File: src/rtl/block_data_memory.sv
// Block-granular data memory: 64 x 32-bit blocks served to the data cache with a
// fixed LATENCY-cycle access, signalled through the busywait handshake.
module block_data_memory #(
    parameter int LATENCY = 5
) (
    input  logic        clock,
    input  logic        reset,
    input  logic        read,
    input  logic        write,
    input  logic [5:0]  address,
    input  logic [31:0] writedata,
    output logic [31:0] readdata,
    output logic        busywait,
    output logic [1:0]  o_dbg_state
);

    // Handshake: read/write are level requests held until busywait is seen low;
    // busywait is high in IDLE while a request is present and throughout BUSY,
    // low in DONE, so the requester drops its request at the edge leaving DONE.
    typedef enum logic [1:0] {
        S_IDLE = 2'd0,
        S_BUSY = 2'd1,
        S_DONE = 2'd2
    } state_t;

    localparam logic [3:0] LAT4 = 4'(LATENCY);

    state_t      r_state;
    state_t      w_next_state;
    logic [3:0]  r_count;
    logic [5:0]  r_addr;
    logic [31:0] r_data;
    logic        r_is_write;
    logic [31:0] r_mem [64];
    logic        w_accept;
    logic        w_access;

    always_ff @(posedge clock) begin
        if (reset) r_state <= S_IDLE;
        else       r_state <= w_next_state;
    end

    always_comb begin
        w_next_state = r_state;
        busywait     = 1'b0;
        w_accept     = 1'b0;
        w_access     = 1'b0;
        case (r_state)
            S_IDLE: begin
                busywait = read | write;
                if (read | write) begin
                    w_accept     = 1'b1;
                    w_next_state = S_BUSY;
                end
            end
            S_BUSY: begin
                busywait = 1'b1;
                if (r_count == 4'd1) begin
                    w_access     = 1'b1;
                    w_next_state = S_DONE;
                end
            end
            S_DONE:  w_next_state = S_IDLE;
            default: w_next_state = S_IDLE;
        endcase
        // Reset also suppresses the access so an aborted transfer leaves no trace.
        if (reset) begin
            busywait = 1'b0;
            w_access = 1'b0;
        end
    end

    always_ff @(posedge clock) begin
        if (reset) begin
            r_count  <= 4'd0;
            readdata <= 32'd0;
        end else begin
            if (w_accept)               r_count <= LAT4;
            else if (r_state == S_BUSY) r_count <= r_count - 4'd1;
            if (w_access && !r_is_write) readdata <= r_mem[r_addr];
        end
    end

    // Request capture; inputs changing during BUSY are deliberately not observed.
    always_ff @(posedge clock) begin
        if (w_accept) begin
            r_addr     <= address;
            r_data     <= writedata;
            r_is_write <= write;
        end
    end

    always_ff @(posedge clock) begin
        if (w_access && r_is_write) r_mem[r_addr] <= r_data;
    end

    assign o_dbg_state = r_state;

endmodule

File: config.mk
export PLATFORM = ihp-sg13g2
export DESIGN_NAME = block_data_memory
export DESIGN_NICKNAME = d
export VERILOG_FILES = /design/src/rtl/block_data_memory.sv
export SDC_FILE = /design/constraint.sdc
export NUM_CORES = 2
export LEC_CHECK = 0
export BUFFER_PORTS_ARGS = -buffer_cell sg13g2_buf_1
export CAP_MARGIN = 0
export CORE_ASPECT_RATIO = 1.75
export CORE_UTILIZATION = 50
export DETAILED_ROUTE_END_ITERATION = 10
export GPL_TIMING_DRIVEN = 0
export PLACE_DENSITY = 0.68
export SYNTH_ARGS = -nofsm -noshare
export SYNTH_HDL_FRONTEND = slang
export SYNTH_SLANG_ARGS = --single-unit
File: constraint.sdc
create_clock -name clock -period 2.9 [get_ports clock]
set_input_delay 0.58 -clock clock [delete_from_list [all_inputs] [get_ports clock]]
set_output_delay 0.58 -clock clock [all_outputs]
set_load 0.01 [all_outputs]
==> results.txt <==
The standard cell core area is 362,000 um^2. The path with the worst hold slack has its endpoint at r_addr[2]. The sequential fraction of design power is 48.2%.

For this run, design rule violations remaining after detail routing come to 0. The total routing resource utilization after global routing is 24.3%. Across the placement rows, the number of tap cells is 0. The number of clock sinks seen by CTS is 2,125. The iteration count of the initial detailed-routing pass is 6. The required time reported for the critical path endpoint is around 3200 ps.

In this run the worst setup path begins at r_addr[2]. The signal on the critical path passes through buf_4 -> nor2b_1 -> buf_4 -> buf_1 -> buf_4 -> buf_4 -> buf_4 -> buf_4 -> a22oi_1 -> o21ai_1 -> a221oi_1 -> a22oi_1. The final reports fail on fanout limit, setup timing. In the final routing, the length of wire on Metal2 measures 301 mm. The sequential element share of the synthesized area is ~57%. The path class of the tightest hold or removal check is input port to flip-flop. The initial core utilization is about 50%. The number of distinct library cells after synthesis came out at 35. The maximum number of pins on one net before global-route repair is 9. The cell that appears most often on the critical path is buf_4. At the pin with the least slew margin, the transition time is 999 ps.

The worst clock skew came out at 22.9 ps. The global-route wire length before repair is 976 mm. In this run the clock root is driven by a buf_16. The post-detailed-route wirelength per cell came out at 76.7 um. Adding up every negative setup slack in the final design gives -753 ps.

The number of buffers added by the clock tree synthesis step came out at 339. The highest achievable clock rate came out at 0.333 GHz. The average footprint of a synthesized cell is between 20 and 30 um^2. The most common cell after layout, fill and taps aside is mux2_1.

The register clock-pin slew on the reported worst setup and hold paths is 30 ps. In this run the count of I/O pins placed on the die edge is 77. The cell count after synthesis came out at 7,004. The instance count along the most critical hold path is 3. The relative slew slack came out at between 60% and 70%. The combined buffer and inverter count along the critical path is 7. The internal cell power is 0.0643 W. TritonCTS built the clock tree.

The final-report hold violation count came out at 0. The weighted congestion reported at the end of routability-driven placement is 0.612. The Metal3 layer wire length in the routed design came out at 290 mm. The max-fanout violation count was 11. The post-route clock period utilization came out at 104%.

In this run the tool buffered the top-level ports with 75 buffer cells. The nature of the critical path endpoint is a flip-flop. The worst-case IR drop observed on VDD is 13.6 mV. The final cell count without fillers came out at 10,340. The top cell types in the final layout, fill and taps aside, are mux2_1 (2,445), dfrbpq_1 (2,125), tiehi (2,125), buf_1 (857), buf_16 (441).

The clock network power share is 35.0%. The power dissipated by switching net loads came out at 0.0208 W. The leftover overflow at the end of global routing came out at 0. The number of nets with antenna violations after routing is 0. The setup slack on the worst flop-to-flop path is -110 ps.

The via count of the first global-routing pass is 72,444. The die outline area came out at 409,000 um^2. The quantity of hold-fixing buffers added after cts is 0.

Across the run, the number of max-cap violations was 0. The worst setup path is of the flip-flop to flip-flop kind. The start point of the worst hold path is address[2]. The detailed router finished its first iteration with 14,618 violations. The synthesized flop and latch total came out at 2,125. Once routing completed, OpenROAD measured the worst setup slack at -106 ps.

The number of nets in the layout is 10,298. The reg-to-reg endpoint is readdata[28]. The tightest hold margin came out at 293 ps. The total half-perimeter wirelength after legalization and detailed placement is 630 mm. In this run the number of H-tree levels came out at 6.

The flow ran to the end, but the final reports show violations. The floorplan die width came out at a little under 500 um. The biggest cell delay along the critical path is 490 ps. The endpoint arrival time on the critical path is around 3300 ps.

The core utilization of the finished layout is between 60% and 70%. The length of routed Metal4 wiring is between 150 and 200 mm. The worst-path maximum fanout came out at 8. The total via count in the routed design came out at 82,428. For this run, the number of Yosys warnings is 1. Among cell families on the critical path, the largest total delay comes from buffers and inverters. The number of placement rows came out at 210. The power per cell area is 380 nW/um^2. The number of cells on the worst reg-to-reg path is 12. The area growth from synthesis to layout is 23.3%. The switching share of total power came out at 24.4%. The post-route netlist has 11.9% of its cells at a drive strength greater than 1. The ratio of routed vias to standard cells came out at approximately 8. The combinational cell fraction of total power is 16.9%.

The number of antenna violations at the first check in global routing is 44. The worst setup path is launched from a flip-flop. For this design the static power due to leakage is a little over 10,000 nW. The total standard cell area after synthesis is ~180,000 um^2. The number of buffers on the longest clock path came out at 4. The die is around 830 um tall. For the finished layout, the period the worst path requires is 3010 ps. In this run the critical register-to-register path is launched from r_addr[2]. The number of instances in the placed design is 9,911. The count of fill cells added during filler insertion came out at 16,607.

The later-pin clock latency in the skew report came out at 460 ps. The setup violation total in the final timing report came out at 19. The routed design has ~790 mm of wire. The number of pins exceeding their max-slew limit in the final report came out at 0.

The cell type of the slowest stage on the worst timing path is o21ai_1.
layer usage:
layer / up-vias / track usage [%] / share of wire, %
Metal2: 40238 / 50.8 / 38
Metal1: 32160 / - / -
Metal4: 1195 / 16.2 / 23
Metal3: 8835 / 32.4 / 37
Metal5: - / 0.790 / 2.0
repair_timing:
| item | 4_1_cts | 5_1_grt |
|---|---|---|
| pin swaps | 39 | 34 |
| setup buffers | 8 | 0 |
| endpoints found under the setup margin | 344 | 30 |
| resized for setup | 505 | 66 |
| hold endpoints to repair | 0 | 0 |
power groups by stage:
stage	clock network, W	registers (W)	logic (W)
2_1_floorplan	0	0.0412	0.00483
3_3_place_gp	0	0.0413	0.0109
3_5_place_dp	0	0.0413	0.0129
4_1_cts	0.0292	0.0410	0.0134
5_1_grt	0.0303	0.0410	0.0141
6_report	0.0298	0.0410	0.0144
cell type report:
| class | instances | area, um^2 | area share, % |
|---|---|---|---|
| buffer | 853 | 13000 | 5.81 |
| antenna | 31 | 169 | 0.0753 |
| inverter | 14 | 78.0 | 0.0348 |
| clock buffer | 394 | 17900 | 7.96 |
| sequential | 2125 | 104000 | 46.4 |
| tie | 2125 | 15400 | 6.88 |
| timing repair buffer | 788 | 7960 | 3.55 |
| multi-input combinational | 4010 | 65600 | 29.2 |
metrics by stage:
step	power (W)	setup WS [ps]	instance area, um^2
6_report	0.0851	-106	224000
5_1_grt	0.0854	-29.5	224000
4_1_cts	0.0836	-218	224000
3_5_place_dp	0.0542	-3250	203000
3_3_place_gp	0.0522	-208	198000
2_1_floorplan	0.0460	1170	197000
cell families after synthesis:
group / after synthesis / synth area share, %
AOI/OAI and AO/OA: 954 / 5.78
xor gates and xnor gates: 3 / 0.0240
buffers and inverters: 868 / 6.77
DFF: 2125 / 57.3
muxes: 2624 / 28.1
other: 1 / 0.00399
and+or+nand+nor: 429 / 2.01
state kept, by name, summed over array words and instances, names as in the netlist:
name	flops
r_mem	2048
r_is_write	1
r_data	32
o_dbg_state	2
readdata	32
r_count	4
r_addr	6
worst max path at each step:
stage / end / slack [ps] / cells after the start
5_1_grt: readdata[7] / -30 / 12
2_1_floorplan: r_mem[5][13] / 1170 / 10
3_5_place_dp: readdata[18] / -3250 / 14
6_report: readdata[28] / -110 / 12
3_3_place_gp: readdata[25] / -210 / 10
4_1_cts: readdata[18] / -220 / 14
synth_stat cells:
cell         n  area, um^2
nand2_2     11         120
buf_8      217        5120
mux2_1    2447       44400
buf_2      133        1210
nor2b_1     13         118
inv_1       13        70.8
nor3_1      27         245
and2_1      31         281
nor2b_2      7        88.9
tiehi        1        7.26
inv_2        1        7.26
nand4_1      8        87.1
a221oi_1   212        3080
a22oi_1    350        3800
dfrbpq_1  2125      104000
nand2b_2     1        14.5
nand2b_1    63         572
nand2_1    106         769
and3_1       6        76.2
and4_1       4        58.1
buf_4      174        2530
xnor2_1      3        43.5
nor2_1     113         820
or3_1        1        12.7
buf_1      304        2210
o21ai_1    187        1700
a21o_1      19         241
a21oi_1    186        1690
nor4_2       2        43.5
or2_1        5        45.4
nand3b_1     1        12.7
nand3_1     17         154
nor4_1      13         142
buf_16      26        1180
mux4_1     177        6740
worst register-to-register path, delay by kind of cell, from the launching register on:
family / cells / stage delay, ps
AOI/OAI and AO/OA: 4 / 970
buffers and inverters: 7 / 1520
DFF: 1 / 180
and+or+nand+nor: 1 / 170
Note: power is estimated with default switching activity, not from simulation.
